The PDK used here is ASAP7 with modified .lib files: the timing, capacitance and power values were changed, while the .lef, .gds and wire RC files are unchanged. All results below are for the modified .lib, and differ from what the original PDK gives.

===== config.mk =====
export PLATFORM = asap7
export DESIGN_NAME = fetch_sequencer
export DESIGN_NICKNAME = d
export VERILOG_FILES = /design/src/rtl/fetch_sequencer.sv
export SDC_FILE = /design/constraint.sdc
export NUM_CORES = 1
export LEC_CHECK = 0
export BC_NLDM_LIB_FILES = /design/modified/asap7sc7p5t_AO_RVT_FF_nldm_211120.lib /design/modified/asap7sc7p5t_INVBUF_RVT_FF_nldm_220122.lib /design/modified/asap7sc7p5t_OA_RVT_FF_nldm_211120.lib /design/modified/asap7sc7p5t_SIMPLE_RVT_FF_nldm_211120.lib /design/modified/asap7sc7p5t_SEQ_RVT_FF_nldm_220123.lib
export BUFFER_PORTS_ARGS = -buffer_cell BUFx2_ASAP7_75t_R
export CORE_ASPECT_RATIO = 1.4
export CORE_MARGIN = 1
export CORE_UTILIZATION = 40
export CORNER = BC
export CTS_CLUSTER_SIZE = 25
export DETAILED_ROUTE_END_ITERATION = 10
export PLACE_DENSITY = 0.69
export SYNTH_ARGS = -nofsm -noshare
export SYNTH_HDL_FRONTEND = slang
export SYNTH_SLANG_ARGS = --single-unit

===== constraint.sdc =====
# times in ps, capacitances in fF
create_clock -name clk -period 226 [get_ports clk]
set_input_delay 45.2 -clock clk [delete_from_list [all_inputs] [get_ports clk]]
set_output_delay 45.2 -clock clk [all_outputs]
set_load 1 [all_outputs]

===== src/rtl/fetch_sequencer.sv =====
// Fetch sequencer: owns the fetch PC, keeps one instruction-memory request in
// flight at a time and presents a two-slot fetch packet to decode.
// PC source priority is flush, then decode redirect, then sequential.
// Responses that were already in flight when a redirect arrived are dropped.
module fetch_sequencer #(
  parameter int unsigned    AW       = 32,
  parameter int unsigned    DW       = 64,
  parameter logic [AW-1:0]  RESET_PC = '0
) (
  input  logic          clk,
  input  logic          reset,
  input  logic          stall,
  input  logic          flush_valid,
  input  logic [AW-1:0] flush_pc,
  input  logic          redirect_valid,
  input  logic [AW-1:0] redirect_pc,
  output logic          imem_req,
  output logic [AW-1:0] imem_addr,
  input  logic          imem_gnt,
  input  logic          imem_rvalid,
  input  logic [DW-1:0] imem_rdata,
  output logic          inst_valid,
  output logic [AW-1:0] inst_pc,
  output logic [1:0]    inst_mask,
  output logic [DW-1:0] inst_data
);

  typedef enum logic [1:0] {
    S_IDLE,
    S_REQ,
    S_WAIT,
    S_KILL
  } state_e;

  // One fetch line is 8 bytes; the line index is the PC above bit 3.
  localparam logic [AW-4:0] LINE_ONE = {{(AW-4){1'b0}}, 1'b1};

  state_e        state_q, state_d;
  logic [AW-1:0] pc_q, pc_d;
  logic          inst_valid_q, inst_valid_d;
  logic [AW-1:0] inst_pc_q, inst_pc_d;
  logic [1:0]    inst_mask_q, inst_mask_d;
  logic [DW-1:0] inst_data_q, inst_data_d;

  logic          redir;
  logic [AW-1:0] tgt;
  logic          out_free;
  logic          req;
  logic [AW-4:0] line_next;
  logic [AW-1:0] seq_pc;
  logic [1:0]    slot_mask;

  // Redirect arbitration: a flush overrides a decode redirect.
  assign redir = flush_valid | redirect_valid;
  assign tgt   = flush_valid ? flush_pc : redirect_pc;

  // Output register can take a new packet if empty or drained this cycle.
  assign out_free = !inst_valid_q || !stall;

  // Sequential PC moves to the start of the next line, wrapping at the top.
  assign line_next = pc_q[AW-1:3] + LINE_ONE;
  assign seq_pc    = {line_next, 3'b000};

  // An odd-word PC means the lower slot precedes the target and is invalid.
  assign slot_mask = pc_q[2] ? 2'b10 : 2'b11;

  // Request only when the packet it produces is guaranteed a free output slot.
  always_comb begin
    req = (state_q == S_REQ) && out_free && !redir;
  end

  // Next-state and datapath update for the PC, FSM and fetch packet register.
  always_comb begin
    state_d      = state_q;
    pc_d         = pc_q;
    inst_valid_d = inst_valid_q && stall;
    inst_pc_d    = inst_pc_q;
    inst_mask_d  = inst_mask_q;
    inst_data_d  = inst_data_q;

    // Any redirect invalidates the packet on offer, stalled or not.
    if (redir) begin
      inst_valid_d = 1'b0;
    end

    case (state_q)
      S_IDLE: begin
        state_d = S_REQ;
        if (redir) begin
          pc_d = tgt;
        end
      end

      S_REQ: begin
        if (redir) begin
          pc_d = tgt;
        end else if (req && imem_gnt) begin
          state_d = S_WAIT;
        end
      end

      S_WAIT: begin
        if (redir) begin
          pc_d    = tgt;
          // A response arriving with the redirect is stale and retires the
          // outstanding request; otherwise wait for it in KILL.
          state_d = imem_rvalid ? S_REQ : S_KILL;
        end else if (imem_rvalid) begin
          inst_valid_d = 1'b1;
          inst_pc_d    = pc_q;
          inst_mask_d  = slot_mask;
          inst_data_d  = imem_rdata;
          pc_d         = seq_pc;
          state_d      = S_REQ;
        end
      end

      S_KILL: begin
        if (redir) begin
          pc_d = tgt;
        end
        if (imem_rvalid) begin
          state_d = S_REQ;
        end
      end

      default: begin
        state_d = S_IDLE;
      end
    endcase
  end

  // State registers with asynchronous active-low reset.
  always_ff @(posedge clk or negedge reset) begin
    if (!reset) begin
      state_q      <= S_IDLE;
      pc_q         <= RESET_PC;
      inst_valid_q <= 1'b0;
      inst_pc_q    <= '0;
      inst_mask_q  <= '0;
      inst_data_q  <= '0;
    end else begin
      state_q      <= state_d;
      pc_q         <= pc_d;
      inst_valid_q <= inst_valid_d;
      inst_pc_q    <= inst_pc_d;
      inst_mask_q  <= inst_mask_d;
      inst_data_q  <= inst_data_d;
    end
  end

  assign imem_req   = req;
  assign imem_addr  = {pc_q[AW-1:3], 3'b000};
  assign inst_valid = inst_valid_q;
  assign inst_pc    = inst_pc_q;
  assign inst_mask  = inst_mask_q;
  assign inst_data  = inst_data_q;

endmodule


===== asap7_excerpts/config.mk =====
# From asap7/config.mk (excerpt)
# The design's config.mk overrides what is set with ?=.
export DONT_USE_CELLS          = *x1p*_ASAP7* *xp*_ASAP7*
export DONT_USE_CELLS          += SDF* ICG*
export MIN_ROUTING_LAYER       ?= M2
export MIN_CLK_ROUTING_LAYER   ?= M4
export MAX_ROUTING_LAYER       ?= M7

===== asap7_excerpts/tech.lef =====
# From asap7/lef/asap7_tech_1x_201209.lef (excerpt)
LAYER M2
  TYPE ROUTING ;
  DIRECTION HORIZONTAL ;
  WIDTH 0.018 ;
  PITCH 0.045 0.036 ;
END M2
LAYER M3
  TYPE ROUTING ;
  DIRECTION VERTICAL ;
  PITCH 0.036 ;
  WIDTH 0.018 ;
END M3
LAYER M4
  TYPE ROUTING ;
  DIRECTION HORIZONTAL ;
  PITCH 0.048 ;
  WIDTH 0.024 ;
END M4
LAYER M5
  TYPE ROUTING ;
  DIRECTION VERTICAL ;
  PITCH 0.048 ;
  WIDTH 0.024 ;
END M5
LAYER M6
  TYPE ROUTING ;
  DIRECTION HORIZONTAL ;
  PITCH 0.064 ;
  WIDTH 0.032 ;
END M6
LAYER M7
  TYPE ROUTING ;
  DIRECTION VERTICAL ;
  PITCH 0.064 ;
  WIDTH 0.032 ;
  TYPE ROUTING ;
  DIRECTION VERTICAL ;
END M7
# From asap7/lef/asap7sc7p5t_28_R_1x_220121a.lef (excerpt)
SITE asap7sc7p5t
  CLASS CORE ;
  SIZE 0.054 BY 0.270 ;
END asap7sc7p5t

===== asap7_excerpts/setRC.tcl =====
# From asap7/setRC.tcl (excerpt)
# kohm/um and fF/um, for estimates until the routed wires are extracted.
set_layer_rc -layer M2 -resistance 4.62311E-02 -capacitance 1.84542E-01
set_layer_rc -layer M3 -resistance 3.63251E-02 -capacitance 1.53955E-01
set_layer_rc -layer M4 -resistance 2.03083E-02 -capacitance 1.89434E-01
set_layer_rc -layer M5 -resistance 1.93005E-02 -capacitance 1.71593E-01
set_layer_rc -layer M6 -resistance 1.18619E-02 -capacitance 1.76146E-01
set_layer_rc -layer M7 -resistance 1.25311E-02 -capacitance 1.47030E-01
set_wire_rc -signal -resistance 3.23151E-02 -capacitance 1.73323E-01
set_wire_rc -clock -resistance 5.13971E-02 -capacitance 1.44549E-01

===== asap7_excerpts/modified/cells.lib =====
/* Modified .lib (not the original ASAP7 values) */
/* An excerpt, not the whole library; the values are the modified ones that the flow read. It holds,
   for a selection of cell families, the type with the most total area after synthesis of the first
   run. It also covers part of the worst setup path after synthesis of the first run. Some of that
   path's arcs have their delay table, with only the index points near the path's slews and loads.
   Where several tables fit an arc's edges, the slowest sets its delay; tables that set no delay on
   this path are left out. Further tables are examples, with their first few index points only.
   Units and nominal conditions, the same in each file, are given once. Everything else is left out.
   */
/* /design/modified/asap7sc7p5t_AO_RVT_FF_nldm_211120.lib (modified) */
library (asap7sc7p5t_AO_RVT_FF_nldm_211120) {
  delay_model : table_lookup;
  capacitive_load_unit (1,ff);
  leakage_power_unit : "1pW";
  time_unit : "1ps";
  voltage_unit : "1V";
  input_threshold_pct_fall : 50;
  input_threshold_pct_rise : 50;
  nom_voltage : 0.77;
  output_threshold_pct_fall : 50;
  output_threshold_pct_rise : 50;
  slew_lower_threshold_pct_fall : 10;
  slew_lower_threshold_pct_rise : 10;
  slew_upper_threshold_pct_fall : 90;
  slew_upper_threshold_pct_rise : 90;
  lu_table_template (delay_template_7x7_x1) {
    variable_1 : input_net_transition;
    variable_2 : total_output_net_capacitance;
  }
  power_lut_template (power_template_7x7_x1) {
    variable_1 : input_transition_time;
    variable_2 : total_output_net_capacitance;
  }
  cell (AO21x1_ASAP7_75t_R) {
    area : 0.08748;
    leakage_power () {
      value : 68.0725;
    }
    pin (Y) {
      direction : output;
      function : "(A1 * A2) + (B)";
      timing () {
        related_pin : "A1";
        timing_sense : positive_unate;
        timing_type : combinational;
        cell_rise (delay_template_7x7_x1) {
          index_1 ("5, 10");
          index_2 ("0.72, 1.44, 2.88");
          values ( \
            "17.1046, 20.2601, 25.912", \
            "18.3226, 21.4831, 27.1275" \
          );
        }
      }
      internal_power () {
        related_pin : "B";
        when : "(!A1 * !A2)";
        rise_power (power_template_7x7_x1) {
          index_1 ("5, 10");
          index_2 ("0.72, 1.44");
          values ( \
            "0.067264, 0.0704284", \
            "0.0640343, 0.0666382" \
          );
        }
      }
    }
    pin (A1) {
      direction : input;
      capacitance : 0.489806;
    }
    pin (A2) {
      direction : input;
      capacitance : 0.500997;
    }
    pin (B) {
      direction : input;
      capacitance : 0.501226;
    }
  }
}
/* /design/modified/asap7sc7p5t_INVBUF_RVT_FF_nldm_220122.lib (modified) */
library (asap7sc7p5t_INVBUF_RVT_FF_nldm_211120) {
  lu_table_template (delay_template_7x7_x1) {
    variable_1 : input_net_transition;
    variable_2 : total_output_net_capacitance;
  }
  power_lut_template (power_template_7x7_x1) {
    variable_1 : input_transition_time;
    variable_2 : total_output_net_capacitance;
  }
  cell (BUFx2_ASAP7_75t_R) {
    area : 0.0729;
    leakage_power () {
      value : 67.8433;
    }
    pin (Y) {
      direction : output;
      function : "A";
    }
    pin (A) {
      direction : input;
      capacitance : 0.588583;
    }
  }
  cell (BUFx6f_ASAP7_75t_R) {
    area : 0.1458;
    pin (Y) {
      direction : output;
      function : "A";
      timing () {
        related_pin : "A";
        timing_sense : positive_unate;
        timing_type : combinational;
        cell_fall (delay_template_7x7_x1) {
          index_1 ("10, 20");
          index_2 ("2.88, 5.76");
          values ( \
            "12.0286, 13.4857", \
            "14.7965, 16.2762" \
          );
        }
      }
    }
    pin (A) {
      direction : input;
      capacitance : 1.35982;
    }
  }
  cell (INVx1_ASAP7_75t_R) {
    area : 0.04374;
    leakage_power () {
      value : 45.0104;
    }
    pin (Y) {
      direction : output;
      function : "!A";
      timing () {
        related_pin : "A";
        timing_sense : negative_unate;
        timing_type : combinational;
        cell_rise (delay_template_7x7_x1) {
          index_1 ("5, 10");
          index_2 ("0.72, 1.44");
          values ( \
            "6.43508, 8.88193", \
            "8.26634, 10.9655" \
          );
        }
      }
      internal_power () {
        related_pin : "A";
        rise_power (power_template_7x7_x1) {
          index_1 ("5, 10");
          index_2 ("0.72, 1.44");
          values ( \
            "0.135819, 0.139881", \
            "0.130771, 0.133215" \
          );
        }
      }
    }
    pin (A) {
      direction : input;
      capacitance : 0.64953;
    }
  }
}
/* /design/modified/asap7sc7p5t_OA_RVT_FF_nldm_211120.lib (modified) */
library (asap7sc7p5t_OA_RVT_FF_nldm_211120) {
  lu_table_template (delay_template_7x7_x1) {
    variable_1 : input_net_transition;
    variable_2 : total_output_net_capacitance;
  }
  cell (OA211x2_ASAP7_75t_R) {
    area : 0.11664;
    pin (Y) {
      direction : output;
      function : "(A1 * B * C) + (A2 * B * C)";
      timing () {
        related_pin : "B";
        timing_sense : positive_unate;
        timing_type : combinational;
        when : "(A1 * A2 * C)";
        cell_fall (delay_template_7x7_x1) {
          index_1 ("5, 10, 20");
          index_2 ("1.44, 2.88");
          values ( \
            "23.7809, 26.4583", \
            "25.2537, 27.928", \
            "28.1624, 30.8406" \
          );
        }
      }
    }
    pin (A1) {
      direction : input;
      capacitance : 0.459991;
    }
    pin (A2) {
      direction : input;
      capacitance : 0.484856;
    }
    pin (B) {
      direction : input;
      capacitance : 0.371464;
    }
    pin (C) {
      direction : input;
      capacitance : 0.380172;
    }
  }
  cell (OA21x2_ASAP7_75t_R) {
    area : 0.10206;
    leakage_power () {
      value : 132.6;
    }
    pin (Y) {
      direction : output;
      function : "(A1 * B) + (A2 * B)";
    }
    pin (A1) {
      direction : input;
      capacitance : 0.525603;
    }
    pin (A2) {
      direction : input;
      capacitance : 0.551216;
    }
    pin (B) {
      direction : input;
      capacitance : 0.540873;
    }
  }
}
/* /design/modified/asap7sc7p5t_SIMPLE_RVT_FF_nldm_211120.lib (modified) */
library (asap7sc7p5t_SIMPLE_RVT_FF_nldm_250407) {
  lu_table_template (delay_template_7x7) {
    variable_1 : input_net_transition;
    variable_2 : total_output_net_capacitance;
  }
  cell (AND3x1_ASAP7_75t_R) {
    area : 0.08748;
    cell_leakage_power : 49.6514;
    leakage_power () {
      value : 49.6514;
    }
    pin (Y) {
      direction : output;
      function : "(A * B * C)";
      timing () {
        related_pin : "A";
        timing_sense : positive_unate;
        timing_type : combinational;
        cell_rise (delay_template_7x7) {
          index_1 ("5, 10, 20");
          index_2 ("0.72, 1.44");
          values ( \
            "18.9206, 21.9957", \
            "20.429, 23.487", \
            "23.419, 26.493" \
          );
        }
      }
    }
    pin (A) {
      direction : input;
      capacitance : 0.679455;
    }
    pin (B) {
      direction : input;
      capacitance : 0.636945;
    }
    pin (C) {
      direction : input;
      capacitance : 0.671234;
    }
  }
  cell (NAND2x1_ASAP7_75t_R) {
    area : 0.08748;
    cell_leakage_power : 87.6274;
    leakage_power () {
      value : 87.6274;
    }
    pin (Y) {
      direction : output;
      function : "(!A) + (!B)";
      timing () {
        related_pin : "A";
        timing_sense : negative_unate;
        timing_type : combinational;
        cell_rise (delay_template_7x7) {
          index_1 ("5, 10, 20");
          index_2 ("0.72, 1.44, 2.88");
          values ( \
            "11.4773, 14.4407, 20.201", \
            "13.9031, 16.8841, 22.6837", \
            "18.1956, 21.7425, 27.7707" \
          );
        }
      }
    }
    pin (A) {
      direction : input;
      capacitance : 1.00345;
    }
    pin (B) {
      direction : input;
      capacitance : 1.00491;
    }
  }
  cell (NOR2x1_ASAP7_75t_R) {
    area : 0.08748;
    cell_leakage_power : 32.111;
    leakage_power () {
      value : 32.111;
    }
    pin (Y) {
      direction : output;
      function : "(!A * !B)";
      timing () {
        related_pin : "A";
        timing_sense : negative_unate;
        timing_type : combinational;
        cell_rise (delay_template_7x7) {
          index_1 ("5, 10, 20");
          index_2 ("0.72, 1.44");
          values ( \
            "8.9924, 11.496", \
            "10.6076, 13.1912", \
            "12.6886, 15.7689" \
          );
        }
      }
    }
    pin (A) {
      direction : input;
      capacitance : 0.947813;
    }
    pin (B) {
      direction : input;
      capacitance : 0.960645;
    }
  }
  cell (OR3x1_ASAP7_75t_R) {
    area : 0.08748;
    cell_leakage_power : 99.7452;
    leakage_power () {
      value : 99.7452;
    }
    pin (Y) {
      direction : output;
      function : "(A) + (B) + (C)";
    }
    pin (A) {
      direction : input;
      capacitance : 0.490271;
    }
    pin (B) {
      direction : input;
      capacitance : 0.45989;
    }
    pin (C) {
      direction : input;
      capacitance : 0.484701;
    }
  }
  cell (OR4x1_ASAP7_75t_R) {
    area : 0.10206;
    pin (Y) {
      direction : output;
      function : "(A) + (B) + (C) + (D)";
      timing () {
        related_pin : "D";
        timing_sense : positive_unate;
        timing_type : combinational;
        cell_fall (delay_template_7x7) {
          index_1 ("10, 20, 40");
          index_2 ("0.72, 1.44, 2.88");
          values ( \
            "32.3151, 35.852, 41.6355", \
            "34.1677, 37.7144, 43.4976", \
            "37.0909, 40.7129, 46.5795" \
          );
        }
      }
    }
    pin (A) {
      direction : input;
      capacitance : 0.492698;
    }
    pin (B) {
      direction : input;
      capacitance : 0.460234;
    }
    pin (C) {
      direction : input;
      capacitance : 0.459251;
    }
    pin (D) {
      direction : input;
      capacitance : 0.472832;
    }
  }
  cell (OR4x2_ASAP7_75t_R) {
    area : 0.11664;
    pin (Y) {
      direction : output;
      function : "(A) + (B) + (C) + (D)";
      timing () {
        related_pin : "A";
        timing_sense : positive_unate;
        timing_type : combinational;
        cell_fall (delay_template_7x7) {
          index_1 ("20, 40, 80");
          index_2 ("1.44, 2.88");
          values ( \
            "38.812, 42.8316", \
            "45.7328, 49.7604", \
            "56.5774, 60.6883" \
          );
        }
      }
    }
    pin (A) {
      direction : input;
      capacitance : 0.492715;
    }
    pin (B) {
      direction : input;
      capacitance : 0.460477;
    }
    pin (C) {
      direction : input;
      capacitance : 0.458762;
    }
    pin (D) {
      direction : input;
      capacitance : 0.472286;
    }
  }
  cell (OR5x1_ASAP7_75t_R) {
    area : 0.11664;
    pin (Y) {
      direction : output;
      function : "(A) + (B) + (C) + (D) + (E)";
      timing () {
        related_pin : "D";
        timing_sense : positive_unate;
        timing_type : combinational;
        cell_fall (delay_template_7x7) {
          index_1 ("10, 20, 40, 80");
          index_2 ("1.44, 2.88");
          values ( \
            "43.2042, 49.5311", \
            "45.2377, 51.561", \
            "48.7049, 55.0632", \
            "53.5211, 60.1154" \
          );
        }
      }
      timing () {
        related_pin : "E";
        timing_sense : positive_unate;
        timing_type : combinational;
        cell_fall (delay_template_7x7) {
          index_1 ("10, 20");
          index_2 ("1.44, 2.88");
          values ( \
            "43.6787, 50.0285", \
            "45.4706, 51.8117" \
          );
        }
      }
    }
    pin (A) {
      direction : input;
      capacitance : 0.425505;
    }
    pin (B) {
      direction : input;
      capacitance : 0.391858;
    }
    pin (C) {
      direction : input;
      capacitance : 0.390355;
    }
    pin (D) {
      direction : input;
      capacitance : 0.39066;
    }
    pin (E) {
      direction : input;
      capacitance : 0.421237;
    }
  }
  cell (TIEHIx1_ASAP7_75t_R) {
    area : 0.04374;
    cell_leakage_power : 1.08971;
    leakage_power () {
      value : 1.08971;
    }
    pin (H) {
      direction : output;
      function : "1";
    }
  }
}
/* /design/modified/asap7sc7p5t_SEQ_RVT_FF_nldm_220123.lib (modified) */
library (asap7sc7p5t_SEQ_RVT_FF_nldm_220123) {
  lu_table_template (delay_template_7x7) {
    variable_1 : input_net_transition;
    variable_2 : total_output_net_capacitance;
  }
  power_lut_template (passive_power_template_7x1) {
    variable_1 : input_transition_time;
  }
  cell (DFFASRHQNx1_ASAP7_75t_R) {
    area : 0.37908;
    leakage_power () {
      value : 192.578;
    }
    pin (QN) {
      direction : output;
      function : "IQN";
      timing () {
        related_pin : "CLK";
        timing_sense : non_unate;
        timing_type : rising_edge;
        cell_fall (delay_template_7x7) {
          index_1 ("5, 10");
          index_2 ("2.88, 5.76");
          values ( \
            "40.2107, 48.4953", \
            "41.5333, 49.8154" \
          );
        }
      }
    }
    pin (CLK) {
      direction : input;
      capacitance : 0.417616;
      internal_power () {
        when : "(!D * !RESETN * !SETN * !QN)";
        rise_power (passive_power_template_7x1) {
          index_1 ("5, 10");
          values ( \
            "0.17394, 0.171423" \
          );
        }
      }
    }
    pin (D) {
      direction : input;
      capacitance : 0.517446;
    }
    pin (RESETN) {
      direction : input;
      capacitance : 0.666414;
    }
    pin (SETN) {
      direction : input;
      capacitance : 0.966502;
    }
    ff (IQN,IQNN) {
      clear : "!SETN";
      clocked_on : "CLK";
      next_state : "!D";
      preset : "!RESETN";
    }
  }
}

The following results are with the modified .lib, not the original.
**Yosys cells after proc, flatten, opt, wreduce, memory -nomap -nowiden**

Index checks and enable logic that the tools add are counted.

- Register bits after elaboration: 133
- Bits of input ports: 135
- Output and inout bits: 132
- Logic and storage cells: 45

- Add/subtract/negate cells: 1
- Equal/unequal tests: 7
- Mux-type cells: 16
- Bitwise operators: 2
- Reduce and logical (&&, ||, !) cells: 13

Operator list:

| cell | count |
|---|---|
| two-way mux 32 bit | 4 |
| case mux 32 bit (2 select lines) | 1 |
| adder 29 x 1 -> 29 bit (second input constant) | 1 |
| two-way mux 2 bit | 5 |
| case mux 2 bit (4 select lines) | 1 |
| two-way mux 1 bit | 5 |
| == test 2 bit (second input constant) | 2 |
| logical AND 1 bit | 4 |
| inequality test 2 x 1 -> 1 bit (second input constant) | 2 |
| AND reduction 2 bit | 2 |
| logical NOT 1 bit | 3 |
| inequality test 3 bit (second input constant) | 1 |
| AND reduction 3 bit | 1 |
| OR reduction 3 bit | 1 |
| == test 2 x 1 -> 1 bit (second input constant) | 1 |
| logical NOT 2 bit | 1 |
| inequality test 2 bit (second input constant) | 1 |
| logical OR 1 bit | 1 |
| NOT 1 bit | 1 |
| OR 1 bit | 1 |

**Longest topological paths before layout**

Gate-level depths: netlist of the first run.

- Depth in word-level cells: 8
- Mapped depth: 7
- Mapped depth without buffers: 5

**Worst setup path after synthesis of the first run**

No wires, ideal clock.

- Kind: flip-flop to flip-flop
- From: register pc_q[19]
- To: register pc_q[29]
- Library setup time: 3.9 ps
- Arrival: 250.8 ps
- Required time: 222.1 ps
- Path slack: -28.7 ps
- Cell stages (with the launch flop): 7
- Path buffers: 1
- Period minus slack after synthesis: 254.7 ps
- Cells stage by stage: DFFASRHQNx1 OR4x2 OR5x1 OR5x1 OR4x1 OA211x2 BUFx6f

- Word-level cells in the longest chain between the ends: 4

Ends and longest elaborated chain:

| item | line | source |
|---|---|---|
| start, declared | 39 | `logic [AW-1:0] pc_q, pc_d;` |
| start signal, assigned | 144 | `pc_q <= pc_d;` |
| adder 29 x 1 -> 29 bit | 61 | `assign line_next = pc_q[AW-1:3] + LINE_ONE;` |
| two-way mux 32 bit | 108 | `end else if (imem_rvalid) begin` |
| two-way mux 32 bit | 103 | `if (redir) begin` |
| case mux 32 bit (2 select lines) | 86 | `case (state_q)` |

Every way passes these cells. The select of a mux whose other input is x is not followed.
A chain may end at the register's enable or synchronous reset.

**Worst setup path in the final report of the first run**

- From: register pc_q[3]
- To: register pc_q[29]

Same word-level chain as after synthesis.

**The excerpt's cells in the synthesized netlist of the first run**

Instances and area:

| cell type | count | area of all instances (µm²) |
|---|---|---|
| DFFASRHQNx1 | 133 | 50.418 |
| AO21x1 | 117 | 10.235 |
| INVx1 | 144 | 6.299 |
| BUFx2 | 86 | 6.269 |
| AND3x1 | 67 | 5.861 |
| OA21x2 | 49 | 5.001 |
| OR3x1 | 44 | 3.849 |
| OR4x1 | 14 | 1.429 |
| NAND2x1 | 16 | 1.400 |
| OA211x2 | 11 | 1.283 |
| OR5x1 | 9 | 1.050 |
| NOR2x1 | 5 | 0.437 |
| OR4x2 | 2 | 0.233 |
| BUFx6f | 1 | 0.146 |
| TIEHIx1 | 1 | 0.044 |
| other types (18) | 85 | 9.973 |
| total | 784 | 103.926 |

**Slew, load and delay along the worst setup path after synthesis of the first run**

No wires, ideal clock.

- Kind: flip-flop to flip-flop
- Clock arrival at the launching flip-flop: 0.0 ps

Arcs:

| cell type | arc | transitions | input slew (ps) | load capacitance (fF) | arc delay (ps) | arrival at the output (ps) |
|---|---|---|---|---|---|---|
| DFFASRHQNx1 | CLK->QN | rise->fall | 0.0 | 3.51 | 40.7 | 40.7 |
| OR4x2 | A->Y | fall->fall | 25.6 | 2.65 | 44.1 | 84.8 |
| OR5x1 | E->Y | fall->fall | 18.9 | 2.42 | 49.6 | 134.4 |
| OR5x1 | D->Y | fall->fall | 25.2 | 1.81 | 47.8 | 182.2 |
| OR4x1 | D->Y | fall->fall | 21.2 | 0.37 | 32.6 | 214.8 |
| OA211x2 | B->Y | fall->fall | 9.9 | 1.36 | 25.1 | 239.9 |
| BUFx6f | A->Y | fall->fall | 10.3 | 0.52 | 10.9 | 250.8 |

- Arrival: 250.8 ps
- Required time: 222.1 ps
- Path slack: -28.7 ps

The following results are with the modified .lib, not the original.
==> results of run 1 <==
cells in the final DEF (no fill, tap or decap), types with 2 or more instances in the layout:
| cell | count |
|---|---|
| AO222x2 | 3 |
| AOI21x1 | 3 |
| NOR3x1 | 2 |
| OA22x2 | 5 |
| INVx2 | 6 |
| AOI22x1 | 13 |
| AND2x2 | 24 |
| AO21x1 | 117 |
| BUFx10 | 16 |
| OR2x2 | 10 |
| DFFASRHQNx1 | 133 |
| INVx1 | 144 |
| OAI21x1 | 12 |
| INVx3 | 4 |
| OR4x1 | 14 |
| TIELOx1 | 3 |
| OR4x2 | 2 |
| OA21x2 | 49 |
| TIEHIx1 | 133 |
| BUFx6f | 15 |
| BUFx2 | 267 |
| BUFx8 | 2 |
| NOR2x1 | 5 |
| AND3x1 | 66 |
| OR5x1 | 9 |
| BUFx3 | 51 |
| OR3x1 | 44 |
| NAND2x1 | 15 |
| OA211x2 | 11 |
| AO32x1 | 4 |
path summary, 6_finish.rpt:
kind | end | from | cells past startpoint | slack (ps)
setup / recovery | pc_q[29] | pc_q[3] | 6 | -5
hold / removal | inst_pc[22] | reset | 2 | 9
setup reg to reg | pc_q[29] | pc_q[3] | 6 | -5
hold reg to reg | inst_mask[0] | pc_q[2] | 1 | 39
max in group asynchronous | inst_data[14] | reset | 3 | 145
min in group clk | state_q[1] | imem_gnt | 3 | 9
logic make-up after synthesis:
group,synth area share
DFF,0.485
buffers and inverters,0.122
other,0.000842
AOI/OAI and AO/OA,0.220
and+or+nand+nor,0.172
layout make-up:
class,count,area share
multi-input combinational,418,0.296
timing repair buffer,331,0.188
inverter,144,0.0456
tie,136,0.0431
clock inverter,10,0.00465
tap,140,0.0296
clock buffer,21,0.0280
sequential,133,0.365
per-stage QoR:
| stage | area (um^2) | power (mW) | setup WS (ps) | util | TNS, ps |
|---|---|---|---|---|---|
| 4_1_cts | 137 | 1.70 | -9.15 | 0.537 | -25.2 |
| 2_1_floorplan | 110 | 0.730 | -21.9 | - | -39.0 |
| 6_report | 138 | 1.69 | -5.48 | 0.539 | -13.8 |
| 3_3_place_gp | 133 | 0.943 | -5.79 | 0.518 | -12.2 |
| 5_1_grt | 138 | 1.77 | -11.5 | 0.539 | -56.2 |
| 3_5_place_dp | 133 | 0.947 | -4.77 | 0.518 | -9.10 |
timing repair:
action | 4_1_cts | 5_1_grt
pin swaps | 1 | 12
hold buffers | 2 | 0
setup buffers | 1 | 6
resized for setup | 0 | 0
endpoints found under the setup margin | 5 | 12
hold endpoints to repair | 3 | 0
registers in the layout, summed over array words and instances, names as in the netlist:
signal	flops
state_q	2
pc_q	32
inst_data	64
inst_pc	32
inst_mask	2
inst_valid	1
routing by layer:
layer	wire length [um]	global-route usage
M5	146	0.0376
M7	0	0
M4	335	0.0454
M6	0	0
M3	1320	0.196
M2	973	0.217
power breakdown:
part / internal [mW] / total, mW / switching [mW] / leakage, nW
sequential: 0.399 / 0.444 / 0.0456 / 14.4
combinational: 0.244 / 0.501 / 0.257 / 49.6
clock: 0.425 / 0.750 / 0.325 / 3.35
total: 1.07 / 1.69 / 0.627 / 67.4
==> flow_metrics.tcl, run 1 <==
set metrics [dict create \
    ir_drop_uv 5080 \
    routedWlPerCell_um 2.08 \
    grt_start_max_net_pins 37 \
    setup_viol 5 \
    first_global_vias 7863 \
    syn_to_final_growth_pct 32.8 \
    hold_ws_ps 8.68 \
    wl_um 2770 \
    nets 1316 \
    rsz0062_at_grt "true" \
    yosysWarnings 1 \
    worstSetupStartpointType "flip-flop" \
    period_share 1.02 \
    pin_count 267 \
    grt_use_total 0.101 \
    syn_inst 784 \
    yosysSeqAreaShare 0.485 \
    cp.required_ps 267 \
    port_buffers 263 \
    gp_congestion 0.558 \
    dieArea_um2 329 \
    htree_levels 4 \
    stdcell_count 1333 \
    status "complete, but fails checks" \
    cts.path.max_buffers 2 \
    drc 0 \
    synth_common_cells "INVx1, DFFASRHQNx1, AO21x1, BUFx2, AND3x1" \
    power.leakage_nw 67.4 \
    worstPathCellList "OR5x1 -> OR4x1 -> OR3x1 -> BUFx3 -> NOR3x1 -> OA211x2" \
    core.rowCount 70 \
    seq_area_um2 50.4 \
    viasPerCell 6.62 \
    crit_path_max_incr_delay_ps 55 \
    post-synth-top-area-cell "DFFASRHQNx1" \
    cts_tree "done" \
    cts_sinks 133 \
    yosys.cell_count.top_type "INVx1" \
    dp.cells 1293 \
    slew_headroom 0.726 \
    clock_latency_ps 56 \
    crit_family "simple AND/OR/NAND/NOR gates" \
    die_h_um 21.1 \
    synth_top_area_share 0.485 \
    cts_buffers 17 \
    final_layout_size_suffix_gt1_frac 0.396 \
    layout_setup_ws_ps -5.48 \
    syn_area_per_cell_um2 0.133 \
    core_area_um2 256 \
    hold_path_class "input pin to async pin" \
    ys.flop_type "DFFASRHQNx1" \
    path_max_fanout 6 \
    ant_nets 0 \
    synth.area.top_cells "DFFASRHQNx1, AO21x1, INVx1" \
    path_buf_inv 1 \
    cts.reportedPaths.clkPinSlew_ps 10 \
    dr_total_vias 8825 \
    crit_arrival_ps 273 \
    antennaDiodeCount 0 \
    crit_slowest_cell "OR5x1" \
    multiInputGateArea_um2 40.8 \
    fillers 1416 \
    start_util 0.406 \
    dr.pass1.iters 4 \
    clock-root-buffer "BUFx4" \
    min_period_ps 231 \
    worstMarginPinSlew_ps 87.5 \
    max_freq_mhz 4320 \
    violations "setup timing" \
    grt_remaining_overflow 0 \
    synth_area_um2 104 \
    grt_pass1_wl_um 4190 \
    slew_violations 0 \
    fin_skew_ps 3.77 \
    p_per_area_nw_per_um2 12300 \
    ys_async_sr_fraction 1.00 \
    path_class "flip-flop to flip-flop" \
    ys_types 33 \
    synth_seq_cells 133 \
    die_w_um 15.6 \
    hold_viol_final 0 \
    maxCapViolCount 0 \
    hpwl_um 2110 \
    drtIter0Drc 193 \
    critPathCaptureType "flip-flop" \
]
(Power assumes the default switching activity.)
==> inputs of run 2 (changes only) <==
--- a/config.mk
+++ b/config.mk
@@ -6,7 +6,7 @@
 export NUM_CORES = 1
 export LEC_CHECK = 0
 export BC_NLDM_LIB_FILES = /design/modified/asap7sc7p5t_AO_RVT_FF_nldm_211120.lib /design/modified/asap7sc7p5t_INVBUF_RVT_FF_nldm_220122.lib /design/modified/asap7sc7p5t_OA_RVT_FF_nldm_211120.lib /design/modified/asap7sc7p5t_SIMPLE_RVT_FF_nldm_211120.lib /design/modified/asap7sc7p5t_SEQ_RVT_FF_nldm_220123.lib
-export BUFFER_PORTS_ARGS = -buffer_cell BUFx2_ASAP7_75t_R
+export BUFFER_PORTS_ARGS = -buffer_cell BUFx3_ASAP7_75t_R
 export CORE_ASPECT_RATIO = 1.4
 export CORE_MARGIN = 1
 export CORE_UTILIZATION = 40
@@ -14,6 +14,7 @@
 export CTS_CLUSTER_SIZE = 25
 export DETAILED_ROUTE_END_ITERATION = 10
 export PLACE_DENSITY = 0.69
+export SKIP_LAST_GASP = 1
 export SYNTH_ARGS = -nofsm -noshare
 export SYNTH_HDL_FRONTEND = slang
 export SYNTH_SLANG_ARGS = --single-unit
The following results are with the modified .lib, not the original.
==> run 2 against run 1 <==
  * The flow now finishes without violations
  * Die area did not move
  * Sequential power barely moved
  * Core utilization rose by 1.7 points
  * Clock skew rose by 0.12 ps
  * Fmax rose by 2.5%
  * Clock power rose by 6.4%
  * Sequential share of layout area fell by 1.1 points
  * Power rose by 6.1%
  * Largest cell class unchanged
  * Critical path depth rose by 1
  * Design area rose by 3.2%
==> flow_metrics.tcl, run 2 (synthesis gave the netlist of run 1 again) <==
set metrics [dict create \
    status "completed" \
    cts.reportedPaths.clkPinSlew_ps 10 \
    crit_family "simple AND/OR/NAND/NOR gates" \
    drtIter0Drc 203 \
    die_w_um 15.6 \
    hpwl_um 2180 \
    path_class "flip-flop to flip-flop" \
    hold_ws_ps 4.03 \
    final_layout_size_suffix_gt1_frac 0.395 \
    grt_use_total 0.104 \
    syn_to_final_growth_pct 37.1 \
    startpoint "pc_q[6]" \
    post_dp_cell_area_um2 137 \
    dr_total_vias 8784 \
    hold_viol_final 0 \
    maxCapViolCount 0 \
    wl_m3_um 1360 \
    path_buf_inv 2 \
    largest_reg_flops 64 \
    dieArea_um2 329 \
    worstSetupStartpointType "flip-flop" \
    path_max_fanout 12 \
    gp_congestion 0.565 \
    die_h_um 21.1 \
    fin_area_um2 142 \
    grt_remaining_overflow 0 \
    setup_viol 0 \
    wl_um 2840 \
    slew_headroom 0.630 \
    htree_levels 4 \
    slew_violations 0 \
    core_area_um2 256 \
    cts.path.max_buffers 2 \
    routedWlPerCell_um 2.13 \
    crit_arrival_ps 267 \
    wl_m2_um 977 \
    cts_sinks 133 \
    critPathCaptureType "flip-flop" \
    core.rowCount 70 \
    ant_nets 0 \
    pin_count 267 \
    cts_buffers 17 \
    reg2reg_slack_ps 0.1 \
    first_global_vias 8137 \
    reg2reg_from "pc_q[6]" \
    drc 0 \
    grt_pass1_wl_um 4320 \
    period_share 1.00 \
    min_period_ps 226 \
    clock_latency_ps 56 \
    hold_path_class "input pin to async pin" \
    nets 1315 \
    worstMarginPinSlew_ps 118 \
    cp.required_ps 267 \
    final_util 0.556 \
    dp.cells 1294 \
    port_buffers 263 \
    layout_commonest_cell "BUFx3" \
    dr.pass1.iters 4 \
    grt_start_max_net_pins 45 \
    max_freq_mhz 4430 \
    reg2reg_to "pc_q[28]" \
    viasPerCell 6.59 \
    stdcell_count 1332 \
    final_cell_mix "BUFx3, INVx1, DFFASRHQNx1, TIEHIx1, AO21x1" \
    antennaDiodeCount 0 \
    rsz0062_at_grt "true" \
    cts_resized 0 \
    ir_drop_uv 4600 \
    crit_path_max_incr_delay_ps 46 \
    fin_skew_ps 3.88 \
    path_common_cell "OR3x1" \
    worstPathCellList "OR5x1 -> BUFx3 -> OR3x1 -> BUFx6f -> OR3x1 -> AO21x1 -> AOI22x1" \
    crit_slowest_cell "OR5x1" \
    cts_tree "done" \
    reg2reg_depth 7 \
    start_util 0.406 \
    wl_m4_um 353 \
    p_per_area_nw_per_um2 12600 \
    clock-root-buffer "BUFx4" \
    power.leakage_nw 73.3 \
]
[run 2: cell count changes in the layout (fill, tap and decap cells not counted)]
cell / before / now
INVx3: 4 / 6
BUFx8: 2 / 5
BUFx2: 267 / 3
BUFx6f: 15 / 21
BUFx3: 51 / 307
INVx2: 6 / 2
[run 2: through the flow]
stage	TNS (ps)	worst slack (ps)	total power, mW
2_1_floorplan	-39.0	-21.9	0.730
3_3_place_gp	0	6.37	1.00
3_5_place_dp	0	5.04	1.00
4_1_cts	0	2.66	1.81
5_1_grt	-7.07	-3.40	1.87
6_report	0	0.0998	1.80
[run 2: how the worst max path moves through the flow]
stage / end / slack, ps / cells past startpoint
2_1_floorplan: pc_q[29] / -22 / 6
3_3_place_gp: pc_q[15] / 6 / 8
3_5_place_dp: pc_q[15] / 5 / 8
4_1_cts: pc_q[28] / 3 / 7
5_1_grt: pc_q[28] / -3 / 7
6_report: pc_q[28] / 0.1 / 7
[run 2: metal layers]
metal | GRT usage | share of wire | up-vias
M5 | 0.0378 | 0.052 | 2
M4 | 0.0464 | 0.12 | 136
M7 | 0 | 0 | -
M3 | 0.208 | 0.48 | 661
M1 | - | - | 3235
M2 | 0.220 | 0.34 | 4750
M6 | 0 | 0 | 0
[run 2: what timing repair did]
item	4_1_cts	5_1_grt
setup endpoints to repair	0	5
endpoints found under the hold margin	12	0
setup buffers	0	5
hold buffers	2	0
[run 2: final cells by class]
type / instances / area [um^2]
clock buffer: 23 / 4.32
inverter: 144 / 6.30
sequential: 133 / 50.4
clock inverter: 8 / 0.554
fill: 1418 / 114
timing repair buffer: 330 / 30.1
tap: 140 / 4.08
tie: 136 / 5.95
multi-input combinational: 418 / 40.8
[run 2: report_power, final]
group	internal [mW]	switching, mW	total (mW)
Combinational	0.293	0.261	0.555
Sequential	0.399	0.0462	0.445
Clock	0.471	0.327	0.798
==> inputs of run 3 (changes only) <==
--- a/config.mk
+++ b/config.mk
@@ -14,6 +14,7 @@
 export CTS_CLUSTER_SIZE = 25
 export DETAILED_ROUTE_END_ITERATION = 10
 export PLACE_DENSITY = 0.69
+export REMOVE_ABC_BUFFERS = 1
 export SKIP_LAST_GASP = 1
 export SYNTH_ARGS = -nofsm -noshare
 export SYNTH_HDL_FRONTEND = slang
==> constraint.sdc (replaced) <==
# times in ps, capacitances in fF
create_clock -name clk -period 190 [get_ports clk]
set_input_delay 38 -clock clk [delete_from_list [all_inputs] [get_ports clk]]
set_output_delay 38 -clock clk [all_outputs]
set_load 1 [all_outputs]
The following results are with the modified .lib, not the original.
==> run 3 against run 2 <==
  * The run now ends with setup timing unresolved
  * Fmax grew 2.5%
  * Wire length grew 1.1%
  * Global-route usage shrank 0.14 points
  * Critical endpoint is now pc_q[29]
==> flow_metrics.tcl, run 3 (synthesis gave the netlist of run 1 again) <==
set metrics [dict create \
    reg2reg_slack_ps -30 \
    rsz0062_at_grt "true" \
    path_common_cell "OR5x1" \
    setup_tns_ps -503 \
    drc 0 \
    final_cell_mix "BUFx3, INVx1, DFFASRHQNx1, TIEHIx1, AO21x1" \
    die_h_um 21.1 \
    clock_latency_ps 56 \
    final_layout_size_suffix_gt1_frac 0.432 \
    min_period_ps 220 \
    syn_to_final_growth_pct 44.8 \
    core.rowCount 70 \
    worstPathCellList "OR4x2 -> OR5x1 -> OR5x1 -> OR4x1 -> OA211x2" \
    hpwl_um 2080 \
    power_frac_comb 0.327 \
    p_clk_frac 0.434 \
    cp.required_ps 240 \
    drtIter0Drc 228 \
    p_sw_frac 0.353 \
    grt_remaining_overflow 0 \
    dr_total_vias 9085 \
    cts_sinks 133 \
    cts_buffers 17 \
    slew_headroom 0.790 \
    internal-power_mw 1.40 \
    min_from "imem_gnt" \
    crit_arrival_ps 270 \
    worstSetupStartpointType "flip-flop" \
    cts.reportedPaths.clkPinSlew_ps 10 \
    reg2reg_depth 5 \
    grt_start_max_net_pins 41 \
    nets 1380 \
    dr.pass1.iters 4 \
    wl_um 2870 \
    fin_skew_ps 3.82 \
    reg2reg_from "pc_q[22]" \
    critPathCaptureType "flip-flop" \
    layout_commonest_cell "BUFx3" \
    core_area_um2 256 \
    viasPerCell 6.50 \
    routedWlPerCell_um 2.05 \
    dieArea_um2 329 \
    start_util 0.406 \
    hold_path_depth 3 \
    path_buf_inv 0 \
    ir_drop_uv 5680 \
    worstMarginPinSlew_ps 67.1 \
    setup_viol 24 \
    period_share 1.16 \
    max_freq_mhz 4540 \
    layout_setup_ws_ps -30.3 \
    path_class "flip-flop to flip-flop" \
    path_max_fanout 3 \
    clock-root-buffer "BUFx4" \
    slew_violations 0 \
    cts.path.max_buffers 2 \
    port_buffers 263 \
    ant_nets 0 \
    status "complete, but fails checks" \
    maxCapViolCount 0 \
    pin_count 267 \
    hold_viol_final 0 \
    crit_path_max_incr_delay_ps 43 \
    final_util 0.587 \
    grt_use_total 0.103 \
    cts_tree "done" \
    min_to "state_q[0]" \
    largest_reg_flops 64 \
    crit_slowest_cell "OR5x1" \
    die_w_um 15.6 \
    violations "setup timing" \
    power.leakage_nw 82.4 \
    gp_congestion 0.578 \
    seq_power_share 0.239 \
    antennaDiodeCount 0 \
    reg2reg_to "pc_q[29]" \
    htree_levels 4 \
    crit_family "simple AND/OR/NAND/NOR gates" \
    p_per_area_nw_per_um2 14400 \
    grt_pass1_wl_um 4310 \
    first_global_vias 8409 \
    hold_path_class "input pin to flip-flop" \
    p_sw_mw 0.766 \
]
## run 3: cell types whose count changed in the layout (fill, tap and decap cells not counted), moves of 3 or more
cell,previous run,this run
BUFx2,3,8
BUFx3,307,347
BUFx6f,21,29
BUFx12f,0,6
BUFx4f,0,5
INVx1,144,141
## run 3: area by class of cell
type | instances | area (um^2)
tie cells | 136 | 5.95
clock buffers | 24 | 4.29
inverters | 144 | 6.37
flip-flops and latches | 133 | 50.4
multi-input cells | 418 | 41.3
well taps | 140 | 4.08
fillers | 1445 | 106
repair buffers | 395 | 37.5
clock inverters | 8 | 0.554
## run 3: worst register-to-register path: stages, from the launching register on
cell and delay, ps:
DFFASRHQNx1 36, OR4x2 42, OR5x1 38, OR5x1 43, OR4x1 34, OA211x2 24
## run 3: how the worst max path moves through the flow
stage,startpoint,end,cells after the start
after floorplan,flush_valid,inst_data[0],4
after global placement,pc_q[22],pc_q[29],5
after detailed placement,pc_q[22],pc_q[30],5
after CTS,pc_q[3],pc_q[27],6
after global routing,pc_q[7],pc_q[27],6
final,pc_q[22],pc_q[29],5
## run 3: power groups by stage
stage               clock [mW]  combinational (mW)  sequential (mW)
floorplan                    0               0.295            0.535
global placement             0               0.680            0.524
detailed placement           0               0.683            0.525
CTS                      0.956               0.700            0.519
global route             0.988               0.748            0.523
finish                   0.942               0.709            0.518
## run 3: timing repair
action,4_1_cts,5_1_grt
gates resized for setup,18,32
hold buffers,5,0
endpoints found under the hold margin,25,0
pin swaps,39,39
setup buffers,20,12
endpoints found under the setup margin,50,89
cloned,2,8
## run 3: metal layers
| metal | vias to the layer above | wire length [um] | global-route usage |
|---|---|---|---|
| M7 | - | 0 | 0 |
| M6 | 0 | 0 | 0 |
| M5 | 0 | 126 | 0.0319 |
| M4 | 133 | 329 | 0.0412 |
| M3 | 662 | 1430 | 0.212 |
| M2 | 4925 | 984 | 0.218 |
| M1 | 3365 | - | - |
## run 3: per-stage QoR
step | cells | instance area, um^2 | setup WS [ps] | power [mW] | hold slack (ps)
after global placement | 1323 | 140 | -37.5 | 1.20 | 39.9
after detailed placement | 1323 | 140 | -39.4 | 1.21 | 40.8
after CTS | 1381 | 148 | -30.1 | 2.17 | 0.457
after global routing | 1398 | 150 | -34.9 | 2.26 | 0.421
after floorplan | 831 | 103 | -460 | 0.831 | 23.5
final | 1398 | 150 | -30.3 | 2.17 | 2.57
